===== src/rtl/map_table.sv =====
// Register-rename map table.
// Each architectural register records the ROB tag of its youngest in-flight
// producer and whether that producer has already broadcast on the CDB.
// Source lookups are combinational and show the state before this cycle's
// updates. Dispatch, CDB, retire and squash update the table at the clock edge.
// Handshake semantics: every *_valid input is a single-cycle qualifier sampled
// at the rising edge. The table never pushes back, so there is no ready
// handshake. stall only qualifies dispatch.
module map_table #(
    parameter int ARCH_REGS = 32,
    parameter int ROB_LEN   = 8,
    parameter int TAG_W     = $clog2(ROB_LEN),
    parameter int REG_W     = $clog2(ARCH_REGS)
) (
    input  logic             clock,
    input  logic             reset,
    input  logic             stall,
    input  logic             dp_valid,
    input  logic [REG_W-1:0] dp_dest_idx,
    input  logic [TAG_W-1:0] dp_tag,
    input  logic [REG_W-1:0] rs1_idx,
    input  logic [REG_W-1:0] rs2_idx,
    input  logic             cdb_valid,
    input  logic [TAG_W-1:0] cdb_tag,
    input  logic             rt_valid,
    input  logic [TAG_W-1:0] rt_tag,
    input  logic [REG_W-1:0] rt_dest_idx,
    input  logic             squash,
    output logic             rs1_mapped,
    output logic [TAG_W-1:0] rs1_tag,
    output logic             rs1_ready,
    output logic             rs2_mapped,
    output logic [TAG_W-1:0] rs2_tag,
    output logic             rs2_ready,
    output logic [REG_W:0]   mapped_cnt
);

    logic [ARCH_REGS-1:0] mapped_q;
    logic [ARCH_REGS-1:0] ready_q;
    logic [TAG_W-1:0]     tag_q [ARCH_REGS];

    logic [ARCH_REGS-1:0] mapped_d;
    logic [ARCH_REGS-1:0] ready_d;
    logic [TAG_W-1:0]     tag_d [ARCH_REGS];
    logic [REG_W:0]       cnt_q;
    logic [REG_W:0]       cnt_d;

    logic dp_en;
    logic rt_hit;
    logic cnt_inc;
    logic cnt_dec;

    // Qualify dispatch and retire. Retire only frees a register whose
    // current owner is the retiring tag.
    always_comb begin
        dp_en  = dp_valid && !stall && !squash && (dp_dest_idx != '0);
        rt_hit = rt_valid && (rt_dest_idx != '0) && mapped_q[rt_dest_idx]
                 && (tag_q[rt_dest_idx] == rt_tag);
        cnt_inc = dp_en && !mapped_q[dp_dest_idx];
        // A dispatch to the retiring register keeps it mapped, so the count holds.
        cnt_dec = rt_hit && !(dp_en && (dp_dest_idx == rt_dest_idx));
    end

    // Next-state table. Priority from lowest to highest: CDB, retire, dispatch, squash.
    always_comb begin
        mapped_d = mapped_q;
        ready_d  = ready_q;
        tag_d    = tag_q;
        for (int r = 1; r < ARCH_REGS; r++) begin
            if (cdb_valid && mapped_q[r] && (tag_q[r] == cdb_tag)) begin
                ready_d[r] = 1'b1;
            end
            if (rt_hit && (rt_dest_idx == REG_W'(r))) begin
                mapped_d[r] = 1'b0;
                ready_d[r]  = 1'b0;
            end
            if (dp_en && (dp_dest_idx == REG_W'(r))) begin
                mapped_d[r] = 1'b1;
                ready_d[r]  = 1'b0;
                tag_d[r]    = dp_tag;
            end
            if (squash) begin
                mapped_d[r] = 1'b0;
                ready_d[r]  = 1'b0;
                tag_d[r]    = '0;
            end
        end
        // Register zero is hardwired and never holds a mapping.
        mapped_d[0] = 1'b0;
        ready_d[0]  = 1'b0;
        tag_d[0]    = '0;
    end

    // Population counter of mapped registers, cleared on squash.
    always_comb begin
        cnt_d = cnt_q;
        if (squash) begin
            cnt_d = '0;
        end else if (cnt_inc && !cnt_dec) begin
            cnt_d = cnt_q + 1'b1;
        end else if (cnt_dec && !cnt_inc) begin
            cnt_d = cnt_q - 1'b1;
        end
    end

    // State registers with asynchronous active-low clear.
    always_ff @(posedge clock or negedge reset) begin
        if (!reset) begin
            mapped_q <= '0;
            ready_q  <= '0;
            cnt_q    <= '0;
            for (int r = 0; r < ARCH_REGS; r++) begin
                tag_q[r] <= '0;
            end
        end else begin
            mapped_q <= mapped_d;
            ready_q  <= ready_d;
            cnt_q    <= cnt_d;
            for (int r = 0; r < ARCH_REGS; r++) begin
                tag_q[r] <= tag_d[r];
            end
        end
    end

    // Zero-latency source lookups with a CDB bypass on the ready bit.
    always_comb begin
        rs1_mapped = 1'b0;
        rs1_tag    = '0;
        rs1_ready  = 1'b0;
        rs2_mapped = 1'b0;
        rs2_tag    = '0;
        rs2_ready  = 1'b0;
        if ((rs1_idx != '0) && mapped_q[rs1_idx]) begin
            rs1_mapped = 1'b1;
            rs1_tag    = tag_q[rs1_idx];
            rs1_ready  = ready_q[rs1_idx] || (cdb_valid && (cdb_tag == tag_q[rs1_idx]));
        end
        if ((rs2_idx != '0) && mapped_q[rs2_idx]) begin
            rs2_mapped = 1'b1;
            rs2_tag    = tag_q[rs2_idx];
            rs2_ready  = ready_q[rs2_idx] || (cdb_valid && (cdb_tag == tag_q[rs2_idx]));
        end
    end

    assign mapped_cnt = cnt_q;

endmodule


===== config.mk =====
export PLATFORM = asap7
export DESIGN_NAME = map_table
export DESIGN_NICKNAME = d
export VERILOG_FILES = /design/src/rtl/map_table.sv
export SDC_FILE = /design/constraint.sdc
export NUM_CORES = 1
export LEC_CHECK = 0
export BUFFER_PORTS_ARGS = -buffer_cell BUFx2_ASAP7_75t_R
export CAP_MARGIN = 20
export CORE_ASPECT_RATIO = 1.1
export CORE_MARGIN = 1
export CORE_UTILIZATION = 54
export CORNER = BC
export CTS_BUF_LIST = BUFx16f_ASAP7_75t_R
export CTS_CLUSTER_DIAMETER = 20
export CTS_CLUSTER_SIZE = 8
export DETAILED_ROUTE_END_ITERATION = 6
export PLACE_DENSITY = 0.86
export SLEW_MARGIN = 15
export SYNTH_ARGS = -nofsm -noshare
export SYNTH_HDL_FRONTEND = slang
export SYNTH_SLANG_ARGS = --single-unit
export TNS_END_PERCENT = 5

===== constraint.sdc =====
# times in ps, capacitances in fF
create_clock -name clock -period 350 [get_ports clock]
set_input_delay 70 -clock clock [delete_from_list [all_inputs] [get_ports clock]]
set_output_delay 70 -clock clock [all_outputs]
set_load 5 [all_outputs]

===== asap7_excerpts/config.mk =====
# Some lines of asap7/config.mk
# A value set with ?= is a default, which the design's own settings replace.
export DONT_USE_CELLS          = *x1p*_ASAP7* *xp*_ASAP7*
export DONT_USE_CELLS          += SDF* ICG*
export IO_PLACER_H             ?= M4
export IO_PLACER_V             ?= M5
export MIN_ROUTING_LAYER       ?= M2
export MIN_CLK_ROUTING_LAYER   ?= M4
export MAX_ROUTING_LAYER       ?= M7

===== asap7_excerpts/tech.lef =====
# Some lines of asap7/lef/asap7_tech_1x_201209.lef
LAYER M2
  TYPE ROUTING ;
  DIRECTION HORIZONTAL ;
  WIDTH 0.018 ;
  PITCH 0.045 0.036 ;
END M2
LAYER M3
  TYPE ROUTING ;
  DIRECTION VERTICAL ;
  PITCH 0.036 ;
  WIDTH 0.018 ;
END M3
LAYER M4
  TYPE ROUTING ;
  DIRECTION HORIZONTAL ;
  PITCH 0.048 ;
  WIDTH 0.024 ;
END M4
LAYER M5
  TYPE ROUTING ;
  DIRECTION VERTICAL ;
  PITCH 0.048 ;
  WIDTH 0.024 ;
END M5
LAYER M6
  TYPE ROUTING ;
  DIRECTION HORIZONTAL ;
  PITCH 0.064 ;
  WIDTH 0.032 ;
END M6
LAYER M7
  TYPE ROUTING ;
  DIRECTION VERTICAL ;
  PITCH 0.064 ;
  WIDTH 0.032 ;
  TYPE ROUTING ;
  DIRECTION VERTICAL ;
END M7
# Some lines of asap7/lef/asap7sc7p5t_28_R_1x_220121a.lef
SITE asap7sc7p5t
  CLASS CORE ;
  SIZE 0.054 BY 0.270 ;
END asap7sc7p5t

===== asap7_excerpts/setRC.tcl =====
# Some lines of asap7/setRC.tcl
# Resistance in kohm and capacitance in fF, per um of wire. Final timing uses extracted values instead.
set_layer_rc -layer M2 -resistance 4.62311E-02 -capacitance 1.84542E-01
set_layer_rc -layer M3 -resistance 3.63251E-02 -capacitance 1.53955E-01
set_layer_rc -layer M4 -resistance 2.03083E-02 -capacitance 1.89434E-01
set_layer_rc -layer M5 -resistance 1.93005E-02 -capacitance 1.71593E-01
set_layer_rc -layer M6 -resistance 1.18619E-02 -capacitance 1.76146E-01
set_layer_rc -layer M7 -resistance 1.25311E-02 -capacitance 1.47030E-01
set_wire_rc -signal -resistance 3.23151E-02 -capacitance 1.73323E-01
set_wire_rc -clock -resistance 5.13971E-02 -capacitance 1.44549E-01

===== asap7_excerpts/cells.lib =====
/* Excerpt of the cell library that the flow read, with its values unchanged. Cells: for some kinds
   of gate, the type with the most instances after synthesis of run 1. It also covers part of the
   worst setup path after layout of run 1. Delay tables are given for some arcs of that path, cut to
   the rows and columns near its slews and loads. Of an arc's conditions, only those that set its
   delay on the path are kept. Further tables are examples, with their first few index points only.
   All files have the units and conditions of the first. Other cells, attributes and tables are
   omitted. */
/* asap7/lib/NLDM/asap7sc7p5t_AO_RVT_FF_nldm_211120.lib.gz */
library (asap7sc7p5t_AO_RVT_FF_nldm_211120) {
  delay_model : table_lookup;
  capacitive_load_unit (1,ff);
  leakage_power_unit : "1pW";
  time_unit : "1ps";
  voltage_unit : "1V";
  nom_temperature : 0;
  nom_voltage : 0.77;
  operating_conditions (PVT_0P77V_0C) {
    process : 1;
    temperature : 0;
    voltage : 0.77;
  }
  lu_table_template (delay_template_7x7_x1) {
    variable_1 : input_net_transition;
    variable_2 : total_output_net_capacitance;
  }
  cell (AO21x1_ASAP7_75t_R) {
    area : 0.08748;
    pin (Y) {
      direction : output;
      function : "(A1 * A2) + (B)";
      timing () {
        related_pin : "B";
        timing_sense : positive_unate;
        timing_type : combinational;
        when : "(!A1 * A2)";
        cell_fall (delay_template_7x7_x1) {
          index_1 ("5, 10, 20, 40");
          index_2 ("0.72, 1.44");
          values ( \
            "14.9859, 17.1689", \
            "16.1007, 18.2854", \
            "18.1893, 20.3957", \
            "21.4145, 23.7052" \
          );
        }
      }
    }
    pin (A1) {
      direction : input;
      capacitance : 0.620008;
    }
    pin (A2) {
      direction : input;
      capacitance : 0.634173;
    }
    pin (B) {
      direction : input;
      capacitance : 0.634463;
    }
  }
}
/* asap7/lib/NLDM/asap7sc7p5t_INVBUF_RVT_FF_nldm_220122.lib.gz */
library (asap7sc7p5t_INVBUF_RVT_FF_nldm_211120) {
  lu_table_template (delay_template_7x7_x1) {
    variable_1 : input_net_transition;
    variable_2 : total_output_net_capacitance;
  }
  cell (BUFx2_ASAP7_75t_R) {
    area : 0.0729;
    leakage_power () {
      value : 86.9786;
    }
    pin (Y) {
      direction : output;
      function : "A";
    }
    pin (A) {
      direction : input;
      capacitance : 0.577042;
    }
  }
  cell (BUFx4f_ASAP7_75t_R) {
    area : 0.11664;
    pin (Y) {
      direction : output;
      function : "A";
      timing () {
        related_pin : "A";
        timing_sense : positive_unate;
        timing_type : combinational;
        cell_fall (delay_template_7x7_x1) {
          index_1 ("5, 10");
          index_2 ("5.76, 11.52, 23.04");
          values ( \
            "15.0062, 18.7808, 25.7411", \
            "16.6978, 20.4654, 27.4395" \
          );
        }
      }
    }
    pin (A) {
      direction : input;
      capacitance : 1.08995;
    }
  }
}
/* asap7/lib/NLDM/asap7sc7p5t_OA_RVT_FF_nldm_211120.lib.gz */
library (asap7sc7p5t_OA_RVT_FF_nldm_211120) {
  lu_table_template (delay_template_7x7_x1) {
    variable_1 : input_net_transition;
    variable_2 : total_output_net_capacitance;
  }
  power_lut_template (power_template_7x7_x1) {
    variable_1 : input_transition_time;
    variable_2 : total_output_net_capacitance;
  }
  cell (OA211x2_ASAP7_75t_R) {
    area : 0.11664;
    leakage_power () {
      value : 109.87;
    }
    pin (Y) {
      direction : output;
      function : "(A1 * B * C) + (A2 * B * C)";
      timing () {
        related_pin : "B";
        timing_sense : positive_unate;
        timing_type : combinational;
        when : "(A1 * A2 * C)";
        cell_fall (delay_template_7x7_x1) {
          index_1 ("40, 80");
          index_2 ("1.44, 2.88");
          values ( \
            "37.2423, 40.0897", \
            "48.6831, 51.7503" \
          );
        }
      }
      internal_power () {
        related_pin : "C";
        when : "(!A1 * A2 * B)";
        rise_power (power_template_7x7_x1) {
          index_1 ("5, 10, 20");
          index_2 ("1.44, 2.88");
          values ( \
            "0.241871, 0.248194", \
            "0.239628, 0.245737", \
            "0.236844, 0.242005" \
          );
        }
      }
    }
    pin (A1) {
      direction : input;
      capacitance : 0.541166;
    }
    pin (A2) {
      direction : input;
      capacitance : 0.570419;
    }
    pin (B) {
      direction : input;
      capacitance : 0.437017;
    }
    pin (C) {
      direction : input;
      capacitance : 0.447261;
    }
  }
  cell (OA21x2_ASAP7_75t_R) {
    area : 0.10206;
    pin (Y) {
      direction : output;
      function : "(A1 * B) + (A2 * B)";
      timing () {
        related_pin : "A2";
        timing_sense : positive_unate;
        timing_type : combinational;
        cell_rise (delay_template_7x7_x1) {
          index_1 ("5, 10, 20");
          index_2 ("1.44, 2.88");
          values ( \
            "15.2143, 17.7537", \
            "16.5926, 19.1316", \
            "19.3188, 21.8512" \
          );
        }
      }
    }
    pin (A1) {
      direction : input;
      capacitance : 0.618357;
    }
    pin (A2) {
      direction : input;
      capacitance : 0.64849;
    }
    pin (B) {
      direction : input;
      capacitance : 0.636321;
    }
  }
}
/* asap7/lib/NLDM/asap7sc7p5t_SIMPLE_RVT_FF_nldm_211120.lib.gz */
library (asap7sc7p5t_SIMPLE_RVT_FF_nldm_250407) {
  lu_table_template (delay_template_7x7) {
    variable_1 : input_net_transition;
    variable_2 : total_output_net_capacitance;
  }
  cell (AND4x1_ASAP7_75t_R) {
    area : 0.10206;
    pin (Y) {
      direction : output;
      function : "(A * B * C * D)";
      timing () {
        related_pin : "D";
        timing_sense : positive_unate;
        timing_type : combinational;
        cell_rise (delay_template_7x7) {
          index_1 ("5, 10");
          index_2 ("0.72, 1.44, 2.88");
          values ( \
            "21.5407, 24.4278, 29.2699", \
            "22.1376, 25.022, 29.858" \
          );
        }
      }
    }
    pin (A) {
      direction : input;
      capacitance : 0.65759;
    }
    pin (B) {
      direction : input;
      capacitance : 0.613859;
    }
    pin (C) {
      direction : input;
      capacitance : 0.612111;
    }
    pin (D) {
      direction : input;
      capacitance : 0.630056;
    }
  }
  cell (NAND2x1_ASAP7_75t_R) {
    area : 0.08748;
    cell_leakage_power : 73.0228;
    leakage_power () {
      value : 73.0228;
    }
    pin (Y) {
      direction : output;
      function : "(!A) + (!B)";
    }
    pin (A) {
      direction : input;
      capacitance : 1.07898;
    }
    pin (B) {
      direction : input;
      capacitance : 1.08055;
    }
  }
  cell (XNOR2x2_ASAP7_75t_R) {
    area : 0.16038;
    pin (Y) {
      direction : output;
      function : "(A * B) + (!A * !B)";
      timing () {
        related_pin : "B";
        timing_sense : non_unate;
        timing_type : combinational;
        cell_rise (delay_template_7x7) {
          index_1 ("5, 10");
          index_2 ("1.44, 2.88");
          values ( \
            "20.2804, 22.5535", \
            "21.748, 24.0141" \
          );
        }
      }
    }
    pin (A) {
      direction : input;
      capacitance : 1.08224;
    }
    pin (B) {
      direction : input;
      capacitance : 1.01434;
    }
  }
}

# After elaboration in Yosys (flattened, before gate mapping)
# Cells that the tools add are included.
# Widths: inputs -> output; s select.
[totals] reg_bits=161 wordCells=757
[classes] addsub=2 n_lt_le_gt_ge=7 n_eq_ne=97 mux=309 bitwise_logic=3 reduce_logical=245
[ops] operator="$mux 1" count=227
[ops] operator="$mux 3" count=70
[ops] operator="$eq 5x5->1 const B" count=32
[ops] operator="$logic_and 1x1->1" count=139
[ops] operator="$reduce_bool 4->1" count=31
[ops] operator="$eq 3x3->1" count=34
[ops] operator="$reduce_bool 3->1" count=32
[ops] operator="$eq 5x4->1 const B" count=16
[ops] operator="$reduce_bool 2->1" count=31
[ops] operator="$bmux 3 s5" count=3
[ops] operator="$eq 5x3->1 const B" count=8
[ops] operator="$bmux 1 s5" count=6
[ops] operator="$lt 5x6->1 const B" count=4
[ops] operator="$eq 5x2->1 const B" count=4
[ops] operator="$reduce_bool 5->1" count=4
[ops] operator="$ge 6x6->1 const B" count=3
[ops] operator="$mux 6" count=3
[ops] operator="$not 5->6" count=3
[ops] operator="$eq 5x1->1 const B" count=2
[ops] operator="$add 6x1->6 const B" count=1
[ops] operator="$logic_not 1->1" count=6
[ops] operator="$sub 6x1->6 const B" count=1
[ops] operator="$eq 5x5->1" count=1
[ops] operator="$logic_or 1x1->1" count=2

# Longest topological paths before layout
# Gate-level depths: netlist of run 1.
[logic_depth] word_depth=11 mapped_depth=15 depth_no_buf=11

# Least setup slack after synthesis of run 1
# OpenSTA, ideal clock, no wires.
[synth_timing] path_type="input to output" startpoint="input port rs2_idx[0]" endpoint="output port rs2_tag[0]" arrival_ps=291.7 required_ps=280.0 setup_slack_ps=-11.7 path_stages=10 cell_sequence="BUFx2 > BUFx2 > BUFx2 > BUFx2 > OA211x2 > AO21x1 > AO221x1 > AO21x1 > AND2x2 > AND2x2"
[synth_via] elab_chain_len=5
[synth_lines] item="from (decl)" line_no="22" text="input logic [REG_W-1:0] rs2_idx,"
[synth_lines] item="$not 5->6 (implied by the code)" line_no="140" text="rs2_tag = tag_q[rs2_idx];"
[synth_lines] item="$bmux 3 s5" line_no="140"
[synth_lines] item="$mux 3 (implied by the code) (2 in series)" line_no="140"
[synth_lines] item="$mux 3 (*)" line_no="138" text="if ((rs2_idx != '0) && mapped_q[rs2_idx]) begin"
[synth_lines] item="to (decl)" line_no="33" text="output logic [TAG_W-1:0] rs2_tag,"
# Mark *: on every way between the ends. The rest lies on a longest branch, timed or not. The select of a mux whose other input is x is not followed.

# Worst setup path after layout of run 1
[layout_timing] startpoint="input port rs1_idx[1]" endpoint="output port rs1_ready"
[layout_via] elab_chain_len=8
[layout_lines] item="from (decl)" line_no="21" text="input logic [REG_W-1:0] rs1_idx,"
[layout_lines] item="$not 5->6 (implied by the code)" line_no="136" text="rs1_ready = ready_q[rs1_idx] || (cdb_valid && (cdb_tag == tag_q[rs1_idx]));"
[layout_lines] item="$bmux 3 s5" line_no="136"
[layout_lines] item="$mux 3 (implied by the code) (2 in series)" line_no="136"
[layout_lines] item="$eq 3x3->1" line_no="136"
[layout_lines] item="$logic_and 1x1->1" line_no="136"
[layout_lines] item="$logic_or 1x1->1" line_no="136"
[layout_lines] item="$mux 1 (*)" line_no="133" text="if ((rs1_idx != '0) && mapped_q[rs1_idx]) begin"
[layout_lines] item="to (decl)" line_no="31" text="output logic rs1_ready,"
# Marked as above.

# Cells and area after synthesis of run 1, for the excerpt's cell types
[synth_cells_by_type] cell_type="NAND2x1" count=280 total_area_um2=24.494
[synth_cells_by_type] cell_type="OA211x2" count=264 total_area_um2=30.793
[synth_cells_by_type] cell_type="BUFx2" count=168 total_area_um2=12.247
[synth_cells_by_type] cell_type="AO21x1" count=158 total_area_um2=13.822
[synth_cells_by_type] cell_type="XNOR2x2" count=100 total_area_um2=16.038
[synth_cells_by_type] cell_type="OA21x2" count=57 total_area_um2=5.817
[synth_cells_by_type] cell_type="AND4x1" count=7 total_area_um2=0.714
[synth_cells_by_type] cell_type="types not in the excerpt (33)" count=681 total_area_um2=110.575
[synth_cells_by_type] cell_type="all cells" count=1715 total_area_um2=214.501

# Slew, load and delay along the final worst setup path of run 1
# Extracted parasitics: loads include the wires, and delays are computed at the effective capacitance, not at the whole load.
[layout_path_start] path_type="input to output" input_arrival_ps=70.0
[layout_path_arcs] cell_type="BUFx4f" pins="A->Y" edges="fall->fall" input_wire_delay_ps=0.1 input_transition_ps=0.2 fanout=10 load_fF=12.81 arc_delay_ps=16.3 t_out_ps=86.3
[layout_path_arcs] cell_type="BUFx12f" pins="A->Y" edges="fall->fall" input_wire_delay_ps=2.6 input_transition_ps=22.7 fanout=31 load_fF=32.50 arc_delay_ps=18.4 t_out_ps=107.3
[layout_path_arcs] cell_type="OA211x2" pins="B->Y" edges="fall->fall" input_wire_delay_ps=19.5 input_transition_ps=62.7 fanout=1 load_fF=0.69 arc_delay_ps=42.2 t_out_ps=169.0
[layout_path_arcs] cell_type="AO21x1" pins="B->Y" edges="fall->fall" input_wire_delay_ps=0.0 input_transition_ps=10.3 fanout=1 load_fF=1.32 arc_delay_ps=17.9 t_out_ps=186.9
[layout_path_arcs] cell_type="AO21x1" pins="A2->Y" edges="fall->fall" input_wire_delay_ps=0.1 input_transition_ps=10.1 fanout=1 load_fF=1.63 arc_delay_ps=17.5 t_out_ps=204.5
[layout_path_arcs] cell_type="OA21x2" pins="A2->Y" edges="fall->fall" input_wire_delay_ps=0.3 input_transition_ps=12.2 fanout=1 load_fF=1.82 arc_delay_ps=19.5 t_out_ps=224.3
[layout_path_arcs] cell_type="OA21x2" pins="A2->Y" edges="fall->fall" input_wire_delay_ps=0.4 input_transition_ps=9.8 fanout=2 load_fF=1.91 arc_delay_ps=19.0 t_out_ps=243.7
[layout_path_arcs] cell_type="XNOR2x2" pins="B->Y" edges="fall->rise" input_wire_delay_ps=0.1 input_transition_ps=9.6 fanout=1 load_fF=0.74 arc_delay_ps=20.5 t_out_ps=264.3
[layout_path_arcs] cell_type="AND4x1" pins="D->Y" edges="rise->rise" input_wire_delay_ps=0.1 input_transition_ps=7.8 fanout=1 load_fF=0.69 arc_delay_ps=21.7 t_out_ps=286.1
[layout_path_arcs] cell_type="OA21x2" pins="A2->Y" edges="rise->rise" input_wire_delay_ps=0.0 input_transition_ps=10.0 fanout=1 load_fF=1.35 arc_delay_ps=16.4 t_out_ps=302.6
[layout_path_arcs] cell_type="BUFx6f" pins="A->Y" edges="rise->rise" input_wire_delay_ps=0.0 input_transition_ps=8.5 fanout=1 load_fF=5.69 arc_delay_ps=13.4 t_out_ps=316.1
[layout_path_end] arrival_ps=317.2 required_ps=280.0 setup_slack_ps=-37.2

==> results.cfg, run 1 <==
[finish]
syn_to_final_growth_pct = 14.1
fin_util_pct = 62.1
drive_gt1_share_pct = 40.8
nNetsFinal = 2008
n_antenna_cell = 0
design_area_um2 = 245
final_cells = 2137

[pwr]
power.total_mw = 1.75
power.leakage_nw = 152
power_density_nw_per_um2 = 7150
ir_drop_uv = 5980

[clocking]
worstSkewPairLatency_ps = 73
cts_tree = built
cts_root_buffer = BUFx16f
clk_pin_slew_worst_paths_ps = 12
cts.sinks = 161
holdBufCountCts = 0
clk_path_buf_depth = 2
cts_made_buffers = 17
cts-htree-levels = 4

[sta]
slew_viol_final = 0
hold_viol = 0
setup_ws_ps = -37.2
fmax_mhz = 2580
hold-worst-slack_ps = 27.2
min_period_ps = 387
finalCritPeriodShare_pct = 111
setup_tns_ps = -108
tightestPinTransition_ps = 155
setup_viol = 9
fin_skew_ps = 31.5
slew_headroom_pct = 51.4
rsz0062_at_grt = true

[setup_path]
critPathKind = in2out
crit_required_ps = 280
critPathMostFrequentCell = OA21x2
start_kind = primary input
crit_slowest_cell = OA211x2
slowest_delay_ps = 42
crit_fanout = 31
cp_data_arrival_time_ps = 317
path_cells = BUFx4f > BUFx12f > OA211x2 > AO21x1 > AO21x1 > OA21x2 > OA21x2 > XNOR2x2 > AND4x1 > OA21x2 > BUFx6f
end_kind = output pin

[floorplan]
initial_core_util_pct = 54.4
fp.dieW_um = 21.0
core_um2 = 394
die_y_um = 22.9
boundaryPins = 52
rows = 77
die_area_um2 = 481

[detailed_routing]
vias = 19000
wl_per_cell_um = 3.03
dr.pass1.iters = 5
first_iter_violations = 729
route.detailed.drc = 0
drt_wl_total_um = 6470
vias_per_cell = 8.89
antenna_left = 0

[run_status]
outcome = finished with violations
violations = negative setup slack

[synthesis]
yosysMostFrequentCell = NAND2x1
yosysTopAreaCellShare_pct = 28.5
yosysTopAreaCell = DFFASRHQNx1
synthTopCellsByArea = DFFASRHQNx1 28%, OA211x2 14%, NAND2x1 11%
synth-main-ff-cell = DFFASRHQNx1
yosysUniqueCellTypes = 40
syn_area_per_cell_um2 = 0.125
synth_seq_cells = 161
yosysSeqAreaShare_pct = 28.5
syn_inst = 1715
netlist_area_um2 = 215
synth_common_cells = 280 x NAND2x1, 264 x OA211x2, 168 x BUFx2, 161 x DFFASRHQNx1, 158 x AO21x1
yosysWarnings = 1
async_flop_share_pct = 100

[grt]
grt_pass1_wl_um = 9450
grt-ovfl-total = 0
grt_pass1_vias = 16500
grt_max_degree = 99
grtUsageTotal_pct = 16.0

[worst_hold_path]
hold_class = in2async

[place]
pre_cts_ws_ps = -38.3
dp.cells = 2062
dp_hpwl_um = 4690
place_area_um2 = 232
gp_congestion = 0.702
portBuffers = 51

[flow_run]
cap_violations = 0
## final timing paths
path                                          from                      end  slack, ps  cells after the start
max in group asynchronous                    reset  ready_q[12]$_DFFE_PN0P_        231                      2
min                                          reset    tag_q[10]$_DFFE_PN0P_         27                      1
min reg2reg                mapped_q[2]$_DFFE_PN0P_  mapped_q[2]$_DFFE_PN0P_         41                      1
max reg2reg                  tag_q[13]$_DFFE_PN0P_  ready_q[13]$_DFFE_PN0P_         -3                     12
min in group clock         mapped_q[2]$_DFFE_PN0P_  mapped_q[2]$_DFFE_PN0P_         41                      1
max                                     rs1_idx[1]                rs1_ready        -37                     11
## flip-flops by register name (all words and copies together), names as in the netlist
register    cells
tag_q          93
mapped_q       31
ready_q        31
mapped_cnt      6
## worst max-delay path: cells and delay by family
kind            cells  cell delay, ps
simple gates        1              22
compound gates      6             133
buf+inv             3              48
xor+xnor            1              21
## report_power, final
| part | internal, mW | leakage [nW] | switching [mW] |
|---|---|---|---|
| Clock | 0.477 | 6.16 | 0.312 |
| Sequential | 0.389 | 16.0 | 0.00949 |
| Combinational | 0.267 | 130 | 0.294 |
## layout make-up
class,instances,area [um2]
tie cells,161,7.04
well taps,154,4.49
clock inverters,13,0.933
repair buffers,262,26.7
clock buffers,17,5.45
inverters,130,5.83
fillers,1849,149
multi-input cells,1239,133
flip-flops and latches,161,61.0
## what timing repair did
item / 4_1_cts / 5_1_grt
pin swaps: 10 / 13
endpoints found under the setup margin: 10 / 11
cloned: 6 / 0
setup buffers: 29 / 10
gates resized for setup: 55 / 18
## routing by layer
layer	vias up	wire (um)	GRT usage, %
M6	4	16	0.105
M4	268	1200	5.92
M5	12	283	4.78
M3	2172	3160	32.0
M1	6400	-	-
M2	10200	1810	35.5
M7	-	12	0.243
## logic make-up after synthesis
family / Yosys count / synth area share (%)
flops: 161 / 28.5
xor+xnor: 110 / 8.26
compound gates: 585 / 30.8
buf+inv: 314 / 9.51
simple gates: 544 / 22.9
other cells: 1 / 0.0204
## cell usage in the layout (no fill, tap or decap), types with 6 or more instances in the layout
| master | Yosys | final |
|---|---|---|
| AND2x2 | 69 | 68 |
| AND3x1 | 43 | 42 |
| AND4x1 | 7 | 7 |
| AO21x1 | 158 | 157 |
| AO221x1 | 9 | 9 |
| AOI211x1 | 7 | 7 |
| AOI21x1 | 14 | 14 |
| AOI221x1 | 23 | 23 |
| BUFx12f | 3 | 9 |
| BUFx16f | 0 | 17 |
| BUFx2 | 168 | 39 |
| BUFx3 | 4 | 162 |
| BUFx4f | 0 | 9 |
| BUFx6f | 9 | 42 |
| DFFASRHQNx1 | 161 | 161 |
| INVx1 | 129 | 126 |
| INVx2 | 1 | 6 |
| NAND2x1 | 280 | 278 |
| NOR2x1 | 13 | 13 |
| OA211x2 | 264 | 264 |
| OA21x2 | 57 | 57 |
| OAI21x1 | 32 | 32 |
| OAI22x1 | 8 | 8 |
| OR2x2 | 7 | 7 |
| OR3x1 | 72 | 72 |
| OR4x1 | 12 | 12 |
| OR5x1 | 38 | 38 |
| TIEHIx1 | 1 | 161 |
| XNOR2x2 | 100 | 100 |
(Power assumes the default switching activity.)
==> inputs of run 2 (changes only) <==
Settings changed: ABC_AREA set to 1.
==> run 2 against run 1 <==
The flow still finishes with violations (negative setup slack). Worst hold slack got worse by 3.7 ps. First-iteration DRC count is 10% lower. Die area rose by 6.4%. Clock-buffer cell count did not move. Final area up 8.1%. Routed wire length grew 14%. Combinational power is 22% higher. Sequential cell count did not move. Clock power up 3.7%.
==> results.cfg, run 2 <==
[finish]
mostFrequentLayoutCell = AO21x1
multiInputGateArea_um2 = 145
fillCellCount = 1949
fin_util_pct = 63.3
drive_gt1_share_pct = 30.1
reg_top3 = tag_q x93, mapped_q x31, ready_q x31
nNetsFinal = 2292
n_antenna_cell = 0
regMostFlops = tag_q
register_area_um2 = 61.0
syn_to_final_growth_pct = 15.2
mostFrequentLayoutCells = 323 x AO21x1, 214 x NOR2x1, 211 x INVx1, 161 x DFFASRHQNx1, 161 x TIEHIx1
largest_register_ffs = 93

[setup_path]
cp_data_arrival_time_ps = 299
crit_required_ps = 280
critPathKind = reg2out
end_kind = output pin
start_kind = flip-flop
crit_fanout = 4

[sta]
slew_headroom_pct = 59.2
fmax_mhz = 2710
tightestPinTransition_ps = 131
fin_skew_ps = 7.34
hold_viol = 0
setup_ws_ps = -19.4
rsz0062_at_grt = true
finalCritPeriodShare_pct = 106
min_period_ps = 369
slew_viol_final = 0
setup_viol = 2

[synthesis]
async_flop_share_pct = 100
synth_seq_cells = 161
yosysTopAreaCellShare_pct = 26.6
yosysWarnings = 1
yosysMostFrequentCell = AO21x1
yosysUniqueCellTypes = 39
yosysTopAreaCell = DFFASRHQNx1
synth-main-ff-cell = DFFASRHQNx1
yosysSeqAreaShare_pct = 26.6
syn_inst = 1963
netlist_area_um2 = 230
synth_common_cells = 324 x AO21x1, 229 x INVx1, 216 x NOR2x1, 161 x DFFASRHQNx1, 149 x OA21x2
synthTopCellsByArea = DFFASRHQNx1 27%, AO21x1 12%, NOR2x1 8.2%
syn_area_per_cell_um2 = 0.117

[floorplan]
core_um2 = 418
initial_core_util_pct = 54.9
boundaryPins = 52
die_y_um = 23.6
rows = 79
die_area_um2 = 512
fp.dieW_um = 21.7

[detailed_routing]
vias_per_cell = 8.53
m4_length_um = 1510
route.detailed.drc = 0
dr.pass1.iters = 4
first_iter_violations = 655
wl_m2_um = 1980
antenna_left = 0
drt_wl_total_um = 7360
dr_wl_m3_um = 3520
vias = 20700
wl_per_cell_um = 3.03

[pwr]
power.total_mw = 1.96
power_density_nw_per_um2 = 7400
power.leakage_nw = 159
ir_drop_uv = 4770

[flow_run]
cap_violations = 0

[place]
pre_cts_ws_ps = -28.9
gp_congestion = 0.685
portBuffers = 51
dp_hpwl_um = 5380

[run_status]
violations = negative setup slack
outcome = finished with violations

[clocking]
cts_tree = built
holdBufCountCts = 0
cts_root_buffer = BUFx16f
cts-htree-levels = 4
worstSkewPairLatency_ps = 53
cts_made_buffers = 17
cts.sinks = 161
clk_pin_slew_worst_paths_ps = 11
clk_path_buf_depth = 2

[grt]
grt_pass1_vias = 18000
grt_pass1_wl_um = 10600
grtUsageTotal_pct = 17.1
grt-ovfl-total = 0
grt_max_degree = 61

[worst_hold_path]
hold_class = in2async
## run 2: changes by cell type after synthesis, sizes merged, moves of 23 or more
cell	change
OAI21	+62
XOR2	+27
AOI21	+96
AND3	+37
OR3	-72
NAND2	-161
OA21	+92
AOI221	-23
XNOR2	-28
INV	+106
NOR2	+214
AO21	+165
BUF	-30
OA211	-253
## run 2: power breakdown
group / switching (mW) / internal (mW) / total, mW
logic: 0.380 / 0.306 / 0.686
clock network: 0.348 / 0.470 / 0.818
registers: 0.0311 / 0.423 / 0.454
## run 2: worst max-delay path: stages (launching register included)
cell and delay, ps:
DFFASRHQNx1 58, NOR2x1 15, AO21x1 18, AO21x1 15
OA21x2 18, OAI21x1 7, AND3x1 20, AO21x1 17
XOR2x2 21, OR4x1 27, AOI21x1 10, BUFx3 18
## run 2: what timing repair did
item                       4_1_cts  5_1_grt
setup endpoints to repair       10        9
pin swaps                       10       12
hold endpoints to repair         0        0
gates cloned                     6        4
setup buffers                   23        4
resized for setup               58       26
## run 2: cells by family after synthesis
| group | synth area share [%] |
|---|---|
| AOI/OAI and AO/OA | 32.4 |
| and+or+nand+nor | 23.1 |
| DFF | 26.6 |
| buffers and inverters | 10.2 |
| adders and majority gates | 0.0572 |
| xor gates and xnor gates | 7.62 |
| other | 0.0191 |
## run 2: layer usage
metal / track usage (%) / vias to the layer above / share of wire, %
M7: 0.208 / - / 0.14
M6: 0.0862 / 4 / 0.46
M5: 4.62 / 32 / 4.1
M4: 7.41 / 292 / 21
M3: 34.3 / 2606 / 48
M2: 37.3 / 10800 / 27
M1: - / 6981 / -
## run 2: area by class of cell
cell class	instances	area share, %
clock buffer	17	2.06
clock inverter	15	0.496
inverter	236	4.12
multi-input combinational	1411	54.9
sequential	161	23.1
tap	158	1.74
tie	161	2.66
timing repair buffer	268	10.9
## run 2: path summary, 6_finish.rpt
path	startpoint	endpoint	slack, ps	depth (start not counted)
worst min register to register	ready_q[19]$_DFFE_PN0P_	ready_q[19]$_DFFE_PN0P_	41	1
max in group asynchronous	reset	ready_q[2]$_DFFE_PN0P_	235	2
min in group clock	ready_q[19]$_DFFE_PN0P_	ready_q[19]$_DFFE_PN0P_	41	1
worst max register to register	tag_q[49]$_DFFE_PN0P_	mapped_cnt[5]$_DFFE_PN0P_	23	18
worst max-delay path	tag_q[27]$_DFFE_PN0P_	rs1_ready	-19	11
worst min-delay path	reset	mapped_q[23]$_DFFE_PN0P_	24	1
## run 2: per-stage QoR
step,instances,area (um2),setup TNS (ps),hold WS (ps)
floorplan,2123,237,-0.868,38.0
global placement,2358,251,-292,39.6
detailed placement,2358,251,-598,39.9
CTS,2419,263,-28.7,18.2
global route,2427,265,-40.8,24.9
finish,2427,265,-37.6,23.5
==> inputs of run 3 (changes only) <==
Settings changed: RECOVER_POWER set to 50.
==> run 3 against run 2 <==
The flow still finishes with violations (negative setup slack). Largest cell class unchanged. Clock power barely moved. Global-route usage did not move. Power is essentially flat. Critical path type unchanged. Cell count did not move. Critical endpoint unchanged. Fmax barely moved.
==> results.cfg, run 3 (synthesis gave the netlist of run 2 again) <==
[sta]
slew_viol_final = 0
min_period_ps = 369
hold_viol = 0
slew_headroom_pct = 36.4
hold-worst-slack_ps = 29.4
rsz0062_at_grt = true
tightestPinTransition_ps = 204
setup_viol = 2
setup_ws_ps = -19.3
fin_skew_ps = 7.35
finalCritPeriodShare_pct = 106
fmax_mhz = 2710

[clocking]
cts-htree-levels = 4
cts_root_buffer = BUFx16f
clk_pin_slew_worst_paths_ps = 11
cts.sinks = 161
holdBufCountCts = 0
cts_tree = built
clk_path_buf_depth = 2
worstSkewPairLatency_ps = 53
cts_made_buffers = 17

[finish]
final_cells = 2427
mostFrequentLayoutCell = AO21x1
nNetsFinal = 2292
drive_gt1_share_pct = 30.1
regMostFlops = tag_q
syn_to_final_growth_pct = 15.2
n_antenna_cell = 0
reg_top3 = tag_q x93, mapped_q x31, ready_q x31
largest_register_ffs = 93
mostFrequentLayoutCells = 323 x AO21x1, 214 x NOR2x1, 211 x INVx1, 161 x DFFASRHQNx1, 161 x TIEHIx1
fin_util_pct = 63.2

[setup_path]
crit_required_ps = 280
cp_data_arrival_time_ps = 299
start_kind = flip-flop
r2r_setup_slack_ps = 23
r2r-end = mapped_cnt[5]$_DFFE_PN0P_
worstRegToRegCells = 18
r2r-start = tag_q[49]$_DFFE_PN0P_
end_kind = output pin
critPathKind = reg2out
crit_fanout = 4

[grt]
grt_max_degree = 61
grt_pass1_wl_um = 10600
grt_pass1_vias = 18000
grtUsageTotal_pct = 17.1
grt-ovfl-total = 0

[floorplan]
die_y_um = 23.6
initial_core_util_pct = 54.9
boundaryPins = 52
core_um2 = 418
fp.dieW_um = 21.7
die_area_um2 = 512
rows = 79

[flow_run]
cap_violations = 0

[detailed_routing]
dr.pass1.iters = 4
drt_wl_total_um = 7360
antenna_left = 0
vias_per_cell = 8.52
first_iter_violations = 667
wl_per_cell_um = 3.03
route.detailed.drc = 0
vias = 20700

[place]
gp_congestion = 0.685
portBuffers = 51
dp_hpwl_um = 5380
dp.cells = 2358

[pwr]
power.total_mw = 1.96
power_density_nw_per_um2 = 7400
ir_drop_uv = 4890
power.leakage_nw = 159

[worst_hold_path]
hold_class = in2async

[run_status]
violations = negative setup slack
outcome = finished with violations
[run 3: cell types whose count changed in the layout (fill, tap and decap cells not counted)]
cell    change
BUFx2       +5
BUFx6f      -1
BUFx3       -4
[run 3: area by class of cell]
cell class / instances / area [um2]
well taps: 158 / 4.61
inverters: 236 / 10.9
tie cells: 161 / 7.04
repair buffers: 268 / 28.8
multi-input cells: 1411 / 145
clock buffers: 17 / 5.45
flip-flops and latches: 161 / 61.0
clock inverters: 15 / 1.31
fillers: 1952 / 154
[run 3: through the flow]
step                setup WS, ps  setup TNS (ps)  area (um2)
finish                     -19.3           -37.5         264
global route               -20.7           -40.8         264
CTS                        -15.5           -28.7         263
detailed placement         -28.9            -598         251
global placement           -25.5            -292         251
floorplan                 -0.868          -0.868         237
[run 3: critical path, cell delays in order, from the launching register on]
cell,delay [ps]
DFFASRHQNx1,58
NOR2x1,15
AO21x1,18
AO21x1,15
OA21x2,18
OAI21x1,7
AND3x1,20
AO21x1,17
XOR2x2,21
OR4x1,27
AOI21x1,10
BUFx3,18
[run 3: worst max path at each step]
stage	from	to	slack, ps	depth (start not counted)
2_1_floorplan	rs1_idx[1]	rs1_ready	-0.9	12
3_3_place_gp	rs2_idx[0]	rs2_ready	-26	14
3_5_place_dp	rt_dest_idx[0]	mapped_cnt[5]$_DFFE_PN0P_	-29	19
4_1_cts	tag_q[23]$_DFFE_PN0P_	rs2_ready	-16	11
5_1_grt	tag_q[69]$_DFFE_PN0P_	rs2_ready	-21	12
6_report	tag_q[27]$_DFFE_PN0P_	rs1_ready	-19	11
[run 3: metal layers]
metal	routed length (um)	part of all wire [%]	track usage (%)	vias to the layer above
M4	1520	21	7.41	296
M6	34	0.46	0.0862	4
M7	10	0.14	0.208	-
M3	3520	48	34.3	2588
M2	1980	27	37.3	10800
M5	299	4.1	4.62	32
M1	-	-	-	6981
[run 3: what timing repair did]
item	in CTS	in global routing
setup endpoints to repair	10	9
setup buffers	23	4
gates cloned	6	4
pin swaps	10	12
gates resized for setup	58	26
[run 3: where the power goes]
part | internal, mW | total (mW) | leakage [nW] | switching [mW]
clock network | 0.470 | 0.818 | 6.52 | 0.348
registers | 0.423 | 0.454 | 16.3 | 0.0311
logic | 0.305 | 0.685 | 136 | 0.380
total | 1.20 | 1.96 | 159 | 0.759
